--- config.mk ---
export PLATFORM = ihp-sg13g2
export DESIGN_NAME = act_stream_collector
export DESIGN_NICKNAME = d
export VERILOG_FILES = /design/src/rtl/act_stream_pkg.sv /design/src/rtl/act_sync_fifo.sv /design/src/rtl/act_stream_collector.sv
export SDC_FILE = /design/constraint.sdc
export NUM_CORES = 1
export LEC_CHECK = 0
export BUFFER_PORTS_ARGS = -buffer_cell sg13g2_buf_2
export CAP_MARGIN = 40
export CORE_ASPECT_RATIO = 1.1
export CORE_MARGIN = 20
export CORE_UTILIZATION = 60
export DETAILED_ROUTE_END_ITERATION = 16
export PLACE_DENSITY_LB_ADDON = 0.15
export SYNTH_ARGS = -nofsm -noshare
export SYNTH_HDL_FRONTEND = slang
export SYNTH_SLANG_ARGS = --single-unit
--- constraint.sdc ---
create_clock -name clk -period 3.7 [get_ports clk]
set_input_delay 0.185 -clock clk [delete_from_list [all_inputs] [get_ports clk]]
set_output_delay 0.185 -clock clk [all_outputs]
set_load 0.005 [all_outputs]
--- src/rtl/act_stream_pkg.sv ---
// Shared element type and fp32 field positions for the activation stream collector.
package act_stream_pkg;

  localparam int ACT_DATA_W   = 32;
  localparam int FP32_EXP_MSB = 30;
  localparam int FP32_EXP_LSB = 23;
  localparam int FP32_MAN_W   = 23;

  typedef struct packed {
    logic                  last;
    logic [ACT_DATA_W-1:0] data;
  } act_elem_t;

  // Exponent all ones with a non-zero mantissa; infinities are excluded.
  function automatic logic fp32_is_nan(input logic [ACT_DATA_W-1:0] value);
    return (&value[FP32_EXP_MSB:FP32_EXP_LSB]) && (|value[FP32_MAN_W-1:0]);
  endfunction

endpackage

--- src/rtl/act_sync_fifo.sv ---
// Single-clock FIFO of act_elem_t with a registered first-word-fall-through head.
// Full/empty come from the level counter; pointers wrap naturally.
module act_sync_fifo
  import act_stream_pkg::*;
#(
  parameter  int DEPTH = 8,
  localparam int PTR_W = $clog2(DEPTH),
  localparam int LVL_W = PTR_W + 1
) (
  input  logic             clk,
  input  logic             rst_n,
  input  logic             push,
  input  act_elem_t        wr_elem,
  input  logic             out_ready,
  output logic             out_valid,
  output act_elem_t        head,
  output logic [LVL_W-1:0] level
);

  localparam logic [LVL_W-1:0] LVL_ONE = LVL_W'(1);
  localparam logic [PTR_W-1:0] PTR_ONE = PTR_W'(1);

  act_elem_t        mem [DEPTH];
  logic [PTR_W-1:0] wr_ptr;
  logic [PTR_W-1:0] rd_ptr;
  logic [PTR_W-1:0] rd_ptr_nxt;
  logic [LVL_W-1:0] level_after_pop;
  logic [LVL_W-1:0] level_nxt;
  logic             pop;
  act_elem_t        head_nxt;

  // When the FIFO drains to nothing in this cycle, the incoming element bypasses
  // the array so it is visible the very next cycle.
  always_comb begin
    pop             = out_valid && out_ready;
    rd_ptr_nxt      = pop ? rd_ptr + PTR_ONE : rd_ptr;
    level_after_pop = pop ? level - LVL_ONE : level;
    level_nxt       = push ? level_after_pop + LVL_ONE : level_after_pop;
    head_nxt        = (push && (level_after_pop == '0)) ? wr_elem : mem[rd_ptr_nxt];
  end

  always_ff @(posedge clk) begin
    if (push) begin
      mem[wr_ptr] <= wr_elem;
    end
  end

  always_ff @(posedge clk or negedge rst_n) begin
    if (!rst_n) begin
      wr_ptr    <= '0;
      rd_ptr    <= '0;
      level     <= '0;
      out_valid <= 1'b0;
      head      <= '0;
    end else begin
      if (push) begin
        wr_ptr <= wr_ptr + PTR_ONE;
      end
      rd_ptr    <= rd_ptr_nxt;
      level     <= level_nxt;
      out_valid <= (level_nxt != '0);
      if (level_nxt != '0) begin
        head <= head_nxt;
      end
    end
  end

endmodule

--- src/rtl/act_stream_collector.sv ---
// Absorbs the no-backpressure activation stream into a FIFO, tags tensor ends and
// re-presents it as ready/valid. Define ACT_STREAM_NANCHK_EN to add NaN monitoring.
module act_stream_collector
  import act_stream_pkg::*;
#(
  parameter  int DATA_W     = ACT_DATA_W,
  parameter  int DEPTH      = 8,
  parameter  int TENSOR_LEN = 16,
  parameter  int AF_THRESH  = 6,
  localparam int LVL_W      = $clog2(DEPTH) + 1
) (
  input  logic              clk,
  input  logic              rst_n,
  input  logic              valid_in,
  input  logic [DATA_W-1:0] input_data,
  output logic              out_valid,
  input  logic              out_ready,
  output logic [DATA_W-1:0] out_data,
  output logic              out_last,
  output logic              almost_full,
  output logic              overflow,
  output logic [LVL_W-1:0]  level
`ifdef ACT_STREAM_NANCHK_EN
  ,
  output logic              nan_seen,
  output logic [15:0]       nan_count
`endif
);

  localparam int               CNT_W    = (TENSOR_LEN > 1) ? $clog2(TENSOR_LEN) : 1;
  localparam logic [CNT_W-1:0] CNT_LAST = CNT_W'(TENSOR_LEN - 1);
  localparam logic [CNT_W-1:0] CNT_ONE  = CNT_W'(1);
  localparam logic [LVL_W-1:0] LVL_FULL = LVL_W'(DEPTH);
  localparam logic [LVL_W-1:0] LVL_AF   = LVL_W'(AF_THRESH);

  logic             pop;
  logic             push;
  logic             drop;
  logic             is_last;
  logic [CNT_W-1:0] tensor_cnt;
  act_elem_t        wr_elem;
  act_elem_t        head;

  // A full FIFO still accepts when the head leaves in the same cycle.
  always_comb begin
    pop          = out_valid && out_ready;
    push         = valid_in && ((level < LVL_FULL) || pop);
    drop         = valid_in && (level == LVL_FULL) && !pop;
    is_last      = (tensor_cnt == CNT_LAST);
    wr_elem      = '0;
    wr_elem.last = is_last;
    wr_elem.data = input_data;
  end

  assign out_data    = head.data;
  assign out_last    = head.last;
  assign almost_full = (level >= LVL_AF);

  act_sync_fifo #(
    .DEPTH(DEPTH)
  ) u_fifo (
    .clk      (clk),
    .rst_n    (rst_n),
    .push     (push),
    .wr_elem  (wr_elem),
    .out_ready(out_ready),
    .out_valid(out_valid),
    .head     (head),
    .level    (level)
  );

  // Dropped elements never advance the tensor position.
  always_ff @(posedge clk or negedge rst_n) begin
    if (!rst_n) begin
      tensor_cnt <= '0;
      overflow   <= 1'b0;
    end else begin
      if (push) begin
        tensor_cnt <= is_last ? '0 : tensor_cnt + CNT_ONE;
      end
      if (drop) begin
        overflow <= 1'b1;
      end
    end
  end

`ifdef ACT_STREAM_NANCHK_EN
  always_ff @(posedge clk or negedge rst_n) begin
    if (!rst_n) begin
      nan_seen  <= 1'b0;
      nan_count <= '0;
    end else if (push && fp32_is_nan(input_data)) begin
      nan_seen <= 1'b1;
      if (nan_count != 16'hFFFF) begin
        nan_count <= nan_count + 16'd1;
      end
    end
  end
`endif

endmodule

# Yosys cells after proc, flatten, opt, wreduce, memory -nomap -nowiden
# Memory sizes are Yosys's and may differ from the RTL's.
# Index checks and enable logic that the tools add are counted.
[word_totals]
ff_bits = 49
ram_bits = 264
input_bits = 36
out_inout_bits = 40
n_memories = 1
[memory_table]
columns = ["memory", "depth", "word_bits", "rd", "rd_ports_with_merged_regs", "write_ports", "line_no", "rtl"]
rows = [
  ["u_fifo.mem", 8, 33, 1, 0, 1, "act_sync_fifo.sv:23", "act_elem_t mem [DEPTH];"],
]
[op_classes]
n_addsub = 5
magnitude_cmp = 2
eq_ne = 2
n_mux = 7
reduce_logical = 9
[ops]
columns = ["cell", "n"]
rows = [
  ["2-to-1 mux 33 bit", 1],
  ["2-to-1 mux 4 bit", 3],
  ["adder 4 x 1 -> 4 bit, second input constant", 2],
  ["== test 4 bit, second input constant", 2],
  ["adder 3 x 1 -> 3 bit, second input constant", 2],
  ["logical AND 1 bit", 5],
  [">= comparator 4 x 3 -> 1 bit, second input constant", 1],
  ["zero test 4 bit", 1],
  ["less-than comparator 4 bit, second input constant", 1],
  ["nonzero test 4 bit", 1],
  ["subtractor 4 x 1 -> 4 bit, second input constant", 1],
  ["2-to-1 mux 3 bit", 1],
  ["2-to-1 mux 1 bit", 2],
  ["zero test 1 bit", 1],
  ["logical OR 1 bit", 1],
]

# Logic depth before layout (Yosys ltp)
# Gate-level depths: netlist of the first run.
[logic_depth]
depth_word = 5
ltp_mapped = 10

# By module
# A second synthesis of the first run with hierarchy kept.
[hier_totals]
hier_cells = 1370
area_unflattened_um2 = 29030.9
[by_module_without_submodules]
columns = ["module", "instances", "cells_per_inst", "area_each_um2"]
rows = [
  ["act_sync_fifo", 1, 1347, 28582.8],
  ["act_stream_collector", 1, 23, 448.2],
]

# Worst setup path after synthesis of the first run
# Ideal clock, no wire load.
[synth_timing]
path_type = "flip-flop to flip-flop"
from = "reg u_fifo.out_valid"
to = "mem u_fifo.mem[0][0] (netlist bit)"
setup_time_ns = 0.122
arrival_ns = 1.100
required_ns = 3.578
setup_slack_ns = 2.478
stages_incl_launch_ff = 11
n_path_buf = 6
synth_period_minus_slack_ns = 1.222
path_cell_list = "dfrbpq_1 -> buf_8 -> nand2_2 -> buf_8 -> a21oi_2 -> buf_8 -> buf_8 -> and3_2 -> buf_8 -> buf_8 -> mux2_1"
[synth_via]
elab_chain_len = 5
[synth_lines]
columns = ["item", "line_no", "rtl"]
rows = [
  ["start: declaration", "act_sync_fifo.sv:15", "output logic out_valid,"],
  ["start signal: assignment", "act_sync_fifo.sv:61", "out_valid <= (level_nxt != '0);"],
  ["logical AND 1 bit", "act_stream_collector.sv:46", "pop = out_valid && out_ready;"],
  ["logical OR 1 bit", "act_stream_collector.sv:47", "push = valid_in && ((level < LVL_FULL) || pop);"],
  ["logical AND 1 bit", "act_stream_collector.sv:47", ""],
  ["2-to-1 mux 1 bit", "act_sync_fifo.sv:43", "if (push) begin"],
  ["2-to-1 mux 1 bit (not written as such)", "act_sync_fifo.sv:44", "mem[wr_ptr] <= wr_elem;"],
  ["end: declaration", "act_sync_fifo.sv:23", ""],
]
# Every way passes these cells.

# Final worst setup path of the first run
[layout_timing]
from = "reg u_fifo.out_valid"
to = "reg u_fifo.head[20] (netlist name)"
[layout_via]
elab_chain_len = 5
[layout_lines]
columns = ["item", "line_no", "rtl"]
rows = [
  ["logical AND 1 bit (*)", "act_sync_fifo.sv:35, act_stream_collector.sv:46", ""],
  ["2-to-1 mux 4 bit / logical OR 1 bit (equally long branches)", "act_sync_fifo.sv:37, act_stream_collector.sv:47", ""],
  ["adder 4 x 1 -> 4 bit, or another cell as far along", "act_sync_fifo.sv:38", "level_nxt = push ? level_after_pop + LVL_ONE : level_after_pop;"],
  ["2-to-1 mux 4 bit / logical AND 1 bit (equally long branches)", "act_sync_fifo.sv:38, act_sync_fifo.sv:39", ""],
  ["nonzero test 4 bit / 2-to-1 mux 33 bit (equally long branches)", "act_sync_fifo.sv:62, act_sync_fifo.sv:39", ""],
]
# Every way passes the cells marked *; elsewhere a longest branch is shown, timed or not.
# A chain may end at the register's enable or synchronous reset.

==> results.cfg, run 1 <==
[timing]
period_minus_slack_ns = 2.19
drv_slew = 0
hold_viol_final = 0
setup_viol = 0
drv_fanout = 0
tightest_slew_ns = 0.519
skew_ns = 0.0105
slew_headroom_pct = 79.3
rsz0062_at_grt = no
fin_crit_sh_pct = 59.1
setup_ws_ns = 1.51
clock.fmax_ghz = 0.457
fin_tns_setup_ns = 0

[cts]
cts_tree = done
clock-root-buffer = buf_8
cts_repair_resize_count = 0
cts_setup_buffers = 0
cts_num_sinks = 313
clock_path_buffers = 3
clkLatencyLatePin_ns = 0.31
htree_num_levels = 3
clkTransAtPathRegs_ns = 0.03
holdBufCountCts = 0
cts_buffers = 49

[finish]
fin_nets = 2094
syn_to_final_growth_pct = 10.7
fill_cells = 2447
drive_above_1_share_pct = 6.71
final_cell_mix = dfrbpq_1, mux2_1, tiehi
final_common_cell = dfrbpq_1
n_antenna_cell = 0

[critical_path]
cpMaxStageDelayCell = nor3_1
cpMostUsedCell = buf_1
crit_buf_inv = 3
r2r_setup_slack_ns = 1.51
end_kind = register
max_stage_delay_ns = 0.49
r2r_end = u_fifo.head[20]
critical_path_arrival_ns = 2.38
start_kind = register
r2r_start = u_fifo.out_valid
crit_type = reg2reg
crit_fanout = 8
ff2ff_path_depth = 8
cp_top_family = simple AND/OR/NAND/NOR gates
cp.required_ns = 3.89
critical_path.cell_chain = buf_1 > nand3_1 > nor3_1 > buf_1 > buf_1 > o21ai_1 > nand4_1 > a21o_1

[detailed_routing]
avgViaCountPerCell = 6.32
drt_iter0_drc = 580
drt-total-wl_um = 59800
num_vias = 13000
drtAntennaViolNets = 0
first_pass_iters = 4
route.detailed.drc = 0
wl_per_cell_um = 29.1

[synthesis]
synth_comb_area_leader = multiplexers
syn_inst = 1660
yosys.area.top_type = dfrbpq_1
seq_area_frac_synth_pct = 47.8
synth.distinct_cells = 38
ys_top_cells_by_area = dfrbpq_1, mux2_1, a21o_1, nand4_1, buf_8
synth_compound_area_share_pct = 9.38
synth_top_area_share_pct = 47.8
ys_ff_latch = 313
avgSynthCellArea_um2 = 19.3
syn-cell-area_um2 = 32100
yosysWarnings = 1
synth-simple-area-share_pct = 15.9
synth_flop_cell = dfrbpq_1
synthMuxAreaShare_pct = 17.0
synth-xor-area-share_pct = 0.678

[die]
die-width_um = 261
core-area_um2 = 52500
well_tap_count = 0
die_h_um = 283
floorplan.initialDensity_pct = 61.2
fp.dieArea_um2 = 73600
num_io_pins = 76
rows = 63

[min_path]
holdPathEnd = u_fifo.mem[5][0]
hold_depth = 2
hold_class = in2reg
hp-start = input_data[0]

[place]
dpl_worst_slack_ns = 1.45
dp_hpwl_um = 45100
port_buffers = 75
gp_routability_congestion = 0.482

[global_route]
grt_pass1_vias = 13400
grt_pass1_wl_um = 93600
antenna_found_initial = 0
grt_util_all_layers_pct = 10.5
grt-ovfl-total = 0
grt_max_degree = 9

[power]
clockPowerShare_pct = 18.4
swShare_pct = 26.3
power_mw = 15.0
pwr_density_cell_nw_per_um2 = 423
power.share.combinational_pct = 30.7
switching_power_mw = 3.95
internal_power_mw = 11.1
sequentialPowerShare_pct = 50.9
vdd_drop_max_mv = 7.09
leakagePower_nw = 1280

[status]
status = completed

[flow_run]
drv_cap = 0
## worst max path at each step
stage / start / to / slack, ns / depth (start not counted)
5_1_grt: u_fifo.out_valid / u_fifo.head[17] / 1.36 / 8
6_report: u_fifo.out_valid / u_fifo.head[20] / 1.51 / 8
2_1_floorplan: u_fifo.out_valid / u_fifo.mem[0][0] / 2.48 / 10
4_1_cts: u_fifo.out_valid / u_fifo.head[20] / 1.55 / 8
3_3_place_gp: out_ready / u_fifo.mem[3][14] / 1.55 / 10
3_5_place_dp: out_ready / u_fifo.mem[3][14] / 1.45 / 10
## sequential cells by signal, indices dropped and copies added (netlist names)
signal,cells
u_fifo.mem,264
u_fifo.head,33
tensor_cnt,4
u_fifo.level,4
u_fifo.rd_ptr,3
u_fifo.wr_ptr,3
overflow,1
u_fifo.out_valid,1
## power groups by stage
stage	combinational [mW]	sequential, mW	clock [mW]
after floorplan	4.01	7.29	0
after global placement	4.42	7.64	0
after detailed placement	4.54	7.68	0
after CTS	4.59	7.64	2.78
after global routing	5.06	7.78	2.90
final	4.61	7.65	2.76
## layout make-up
class	count	area (um2)	area share [%]
Clock inverter	1	5.44	0.0153
Clock buffer	50	2070	5.83
Timing Repair Buffer	309	2380	6.70
Multi-Input combinational cell	1113	13800	38.8
Tie cell	264	1920	5.39
Inverter	8	50.8	0.143
Sequential cell	313	15300	43.1
## per-stage QoR
step                      utilization [%]  hold WS, ns  cell area (um2)  cells
after floorplan                         -        0.261            34000   1923
after global placement               63.8        0.274            33500   2007
after detailed placement             63.8        0.278            33500   2007
after CTS                            67.7       0.0640            35500   2058
after global routing                 67.7       0.0597            35500   2058
final                                67.7       0.0880            35500   2058
## cell usage after synthesis (2+ instances only)
cell type and number:
o21ai_1 104, mux2_1 298, nor2_2 4, nor2_1 6, a21oi_1 34, nor3_1 33, nand3b_1 31, nor3_2 2
and4_1 3, nand4_1 101, xnor2_1 10, and3_1 33, buf_1 102, inv_1 6, buf_16 5, a21o_1 96
or3_1 2, buf_2 30, nand2_1 74, nand2b_1 99, dfrbpq_1 313, buf_8 45, nand3_1 70, xor2_1 5
nor4_1 2, buf_4 43, a22oi_1 3, nor2b_1 33, or2_1 31, a221oi_1 34
## kinds of logic (layout without fill, tap and decap cells)
logic type / after synthesis / after routing
xor+xnor: 15 / 15
other cells: 1 / 264
buf+inv: 233 / 368
simple gates: 527 / 527
mux: 299 / 299
flops: 313 / 313
compound gates: 272 / 272
## per-layer routing
metal	vias up	GRT usage (%)	routed length, um
Metal1	6674	-	-
Metal4	0	0.0409	1780
Metal5	-	0	0
Metal3	327	17.1	27100
Metal2	6007	25.9	31000
(Power assumes the default switching activity.)
==> run 2: changes to the inputs <==
==> constraint.sdc (replaced) <==
create_clock -name clk -period 2.1 [get_ports clk]
set_input_delay 0.105 -clock clk [delete_from_list [all_inputs] [get_ports clk]]
set_output_delay 0.105 -clock clk [all_outputs]
set_load 0.005 [all_outputs]
==> results.cfg, run 2 (synthesis gave the netlist of run 1 again) <==
[status]
status = completed

[place]
gp_routability_congestion = 0.486
dp_cells = 2023
port_buffers = 75
dp_hpwl_um = 45000

[die]
die_h_um = 283
num_io_pins = 76
fp.dieArea_um2 = 73600
core-area_um2 = 52500
well_tap_count = 0
floorplan.initialDensity_pct = 61.2
die-width_um = 261
rows = 63

[cts]
clkLatencyLatePin_ns = 0.31
clkTransAtPathRegs_ns = 0.03
htree_num_levels = 3
cts_repair_resize_count = 0
cts_num_sinks = 313
clock_path_buffers = 3
clock-root-buffer = buf_8
cts_buffers = 49
cts_tree = done

[critical_path]
crit_fanout = 8
crit_type = reg2reg
critical_path.cell_chain = buf_1 > nand3_1 > nor3_1 > buf_1 > o21ai_1 > nand4_1 > a21o_1
cp.required_ns = 2.28
cpMostUsedCell = buf_1
cpMaxStageDelayCell = nor3_1
start_kind = register
end_kind = register
max_stage_delay_ns = 0.61
critical_path_arrival_ns = 2.03

[finish]
instances_no_fill = 2088
largest-register = u_fifo.mem
final_cell_mix = dfrbpq_1, mux2_1, tiehi
n_antenna_cell = 0
reg_top3 = u_fifo.mem (264), u_fifo.head (33)
final_common_cell = dfrbpq_1
multiInputGateArea_um2 = 13800
fill_cells = 2366
regArea_um2 = 15300
syn_to_final_growth_pct = 12.7
largest_reg_flops = 264
fin_nets = 2124
drive_above_1_share_pct = 8.76

[global_route]
grt_max_degree = 9
grt-ovfl-total = 0
grt_pass1_vias = 13400
antenna_found_initial = 0
grt_pass1_wl_um = 93000
grt_util_all_layers_pct = 10.5

[detailed_routing]
first_pass_iters = 5
avgViaCountPerCell = 6.31
drt_iter0_drc = 800
num_vias = 13200
route.detailed.drc = 0
wl_per_cell_um = 28.8
drtAntennaViolNets = 0
drt-total-wl_um = 60100

[timing]
tightest_slew_ns = 0.755
slew_headroom_pct = 69.9
drv_slew = 0
hold_viol_final = 0
rsz0062_at_grt = no
drv_fanout = 0
clock.fmax_ghz = 0.542
fin_tns_setup_ns = 0
skew_ns = 0.00852
setup_viol = 0
period_minus_slack_ns = 1.84
fin_crit_sh_pct = 87.8

[power]
leakagePower_nw = 1270
vdd_drop_max_mv = 12.3
pwr_density_cell_nw_per_um2 = 736

[flow_run]
drv_cap = 0

[min_path]
hold_class = in2reg
==> run 2: cell types whose count changed in the layout (fill, tap and decap cells not counted), sizes merged <==
cell / before / now
buf: 359 / 375
dlygate4sd3: 0 / 14
==> run 2: repair_timing <==
action,in CTS,in global routing
endpoints found under the setup margin,0,0
setup buffers,0,0
endpoints found under the hold margin,20,4
hold buffers,12,2
==> run 2: worst paths after layout <==
check	start	endpoint	slack, ns	cells past startpoint
worst max-delay path	u_fifo.out_valid	u_fifo.head[30]	0.26	7
min in group asynchronous	rst_n	u_fifo.level[0]	0.10	1
max in group asynchronous	rst_n	u_fifo.head[13]	1.49	3
worst min register to register	tensor_cnt[3]	tensor_cnt[3]	0.28	1
worst max register to register	u_fifo.out_valid	u_fifo.head[30]	0.26	7
worst min-delay path	input_data[29]	u_fifo.mem[1][29]	0.04	2
==> run 2: metrics by stage <==
stage | setup WS (ns) | hold WS [ns] | power [mW] | util (%) | cell area (um2)
CTS | 0.209 | 0.00283 | 26.6 | 68.9 | 36100
global placement | 0.303 | 0.271 | 21.4 | 64.5 | 33900
global route | 0.0469 | 0.0108 | 27.9 | 68.9 | 36200
floorplan | 0.878 | 0.202 | 19.9 | - | 34000
detailed placement | 0.218 | 0.279 | 21.7 | 64.5 | 33900
finish | 0.256 | 0.0411 | 26.6 | 68.9 | 36200
==> run 2: where the power goes <==
group | switching (mW) | internal [mW]
combinational | 3.85 | 4.43
sequential | 1.36 | 12.1
clock | 1.71 | 3.14
total | 6.93 | 19.7
==> run 2: per-layer routing <==
layer,wire (um),up-vias,track usage [%]
Metal5,68,-,0
Metal4,2330,5,0.216
Metal3,26100,413,16.5
Metal2,31600,6018,26.4
Metal1,-,6744,-
==> run 2: final cells by class <==
| type | instances | share of cell area [%] |
|---|---|---|
| Clock inverter | 1 | 0.0151 |
| Timing Repair Buffer | 339 | 8.30 |
| Sequential cell | 313 | 42.4 |
| Inverter | 8 | 0.140 |
| Clock buffer | 50 | 5.73 |
| Tie cell | 264 | 5.30 |
| Multi-Input combinational cell | 1113 | 38.1 |
==> run 2: critical path: cells and delay by family, from the launching register on <==
| family | cells | cell delay (ns) |
|---|---|---|
| compound gates | 2 | 0.22 |
| buf+inv | 2 | 0.46 |
| flops | 1 | 0.19 |
| simple gates | 3 | 0.85 |
==> run 3: changes to the inputs <==
==> constraint.sdc (replaced) <==
create_clock -name clk -period 1.9 [get_ports clk]
set_input_delay 0.095 -clock clk [delete_from_list [all_inputs] [get_ports clk]]
set_output_delay 0.095 -clock clk [all_outputs]
set_load 0.005 [all_outputs]
==> results.cfg, run 3 (synthesis gave the netlist of run 1 again) <==
[die]
die_h_um = 283
fp.dieArea_um2 = 73600
num_io_pins = 76
die-width_um = 261
core-area_um2 = 52500
well_tap_count = 0
floorplan.initialDensity_pct = 61.2
rows = 63

[critical_path]
cpMaxStageDelayCell = nand3_1
ff2ff_path_depth = 7
cp-startpoint = u_fifo.out_valid
r2r_start = u_fifo.out_valid
end_kind = register
crit_fanout = 8
cp.required_ns = 2.09
r2r_end = u_fifo.mem[1][20]
critical_path.cell_chain = nand2_2 > a21oi_2 > buf_1 > nand3_1 > buf_4 > buf_2 > mux2_1
max_stage_delay_ns = 0.28
r2r_setup_slack_ns = 0.15
cp_top_family = buffers and inverters
critical_path_arrival_ns = 1.94
crit_type = reg2reg
crit_buf_inv = 3
start_kind = register
cp.depth = 7
crit_end = u_fifo.mem[1][20]

[timing]
hold_viol_final = 0
fin_crit_sh_pct = 92.3
whs_ns = 0.0404
tightest_slew_ns = 0.585
drv_fanout = 0
period_minus_slack_ns = 1.75
drv_slew = 0
setup_ws_ns = 0.147
rsz0062_at_grt = no
skew_ns = 0.00808
setup_viol = 0
clock.fmax_ghz = 0.571
slew_headroom_pct = 76.7

[power]
vdd_drop_max_mv = 14.6
internal_power_mw = 21.7
power.share.combinational_pct = 31.1
leakagePower_nw = 1260
sequentialPowerShare_pct = 50.6
power_mw = 29.5
clockPowerShare_pct = 18.3
pwr_density_cell_nw_per_um2 = 817
swShare_pct = 26.3
switching_power_mw = 7.74

[finish]
fin_nets = 2127
largest-register = u_fifo.mem
fin_util_pct = 68.7
final_cell_mix = dfrbpq_1, mux2_1, tiehi
n_antenna_cell = 0
drive_above_1_share_pct = 9.13
final_common_cell = dfrbpq_1
reg_top3 = u_fifo.mem (264), u_fifo.head (33)
largest_reg_flops = 264
syn_to_final_growth_pct = 12.4

[place]
dp_hpwl_um = 45900
gp_routability_congestion = 0.483
dpl_worst_slack_ns = -0.0329
port_buffers = 75

[detailed_routing]
drtAntennaViolNets = 0
avgViaCountPerCell = 6.35
drt-total-wl_um = 61400
drt_iter0_drc = 700
wl_metal3_um = 27000
wl_per_cell_um = 29.4
drt-metal2-wl_um = 32300
route.detailed.drc = 0
num_vias = 13300
first_pass_iters = 5
wl_metal4_um = 2050

[flow_run]
drv_cap = 0

[status]
status = completed

[global_route]
grt_max_degree = 9
grt_pass1_vias = 13500
grt-ovfl-total = 0
grt_util_all_layers_pct = 10.8
grt_pass1_wl_um = 95600
antenna_found_initial = 0

[cts]
cts_buffers = 49
clock-root-buffer = buf_8
cts_num_sinks = 313
clkTransAtPathRegs_ns = 0.03
cts_tree = done
clock_path_buffers = 3
clkLatencyLatePin_ns = 0.31
htree_num_levels = 3
cts_setup_buffers = 0

[min_path]
hold_class = in2reg
hp-start = input_data[13]
-- run 3: cell types whose count changed in the layout (fill, tap and decap cells not counted) --
cell           before  now
nor3_2              2    3
buf_4               9    7
nor3_1             33   32
buf_8              19   13
buf_2             103  118
dlygate4sd3_1      14   10
-- run 3: routing by layer --
| layer | up-vias | share of wire [%] | GRT usage [%] |
|---|---|---|---|
| Metal5 | - | 0 | 0 |
| Metal4 | 0 | 3.3 | 0.0760 |
| Metal3 | 369 | 44 | 17.2 |
| Metal2 | 6143 | 53 | 27.2 |
| Metal1 | 6760 | - | - |
-- run 3: worst min path at each step --
stage	depth (start not counted)	end
floorplan	0	overflow
global placement	1	tensor_cnt[3]
detailed placement	1	tensor_cnt[3]
CTS	2	u_fifo.mem[7][13]
global route	2	u_fifo.mem[5][13]
finish	2	u_fifo.mem[7][13]
-- run 3: layout make-up --
class                   count  area, um2
clock buffers              50       2070
clock inverters             1       5.44
fillers                  2433      16400
inverters                   8       50.8
multi-input cells        1113      13800
flip-flops and latches    313      15300
tie cells                 264       1920
repair buffers            342       2900
-- run 3: timing repair --
item | 4_1_cts | 5_1_grt
endpoints found under the setup margin | 26 | 0
endpoints found under the hold margin | 26 | 0
resized for setup | 1 | 0
hold buffers | 10 | 0
-- run 3: power groups by stage --
stage	combinational (mW)	sequential (mW)	clock, mW
finish	9.15	14.9	5.40
detailed placement	9.02	15.0	0
global route	10.0	15.2	5.65
global placement	8.79	14.9	0
floorplan	7.81	14.2	0
CTS	9.10	14.9	5.42
-- run 3: worst reg2reg max path: stages, from the launching register on --
cell and delay [ns]:
dfrbpq_1 0.25, nand2_2 0.17, a21oi_2 0.20, buf_1 0.15, nand3_1 0.28, buf_4 0.21
buf_2 0.19, mux2_1 0.17
-- run 3: metrics by stage --
stage / std cells / setup TNS, ns / instance area [um2]
floorplan: 1923 / 0 / 34000
global route: 2091 / 0 / 36100
detailed placement: 2030 / -0.328 / 33800
CTS: 2091 / 0 / 36100
global placement: 2030 / 0 / 33800
finish: 2091 / 0 / 36100
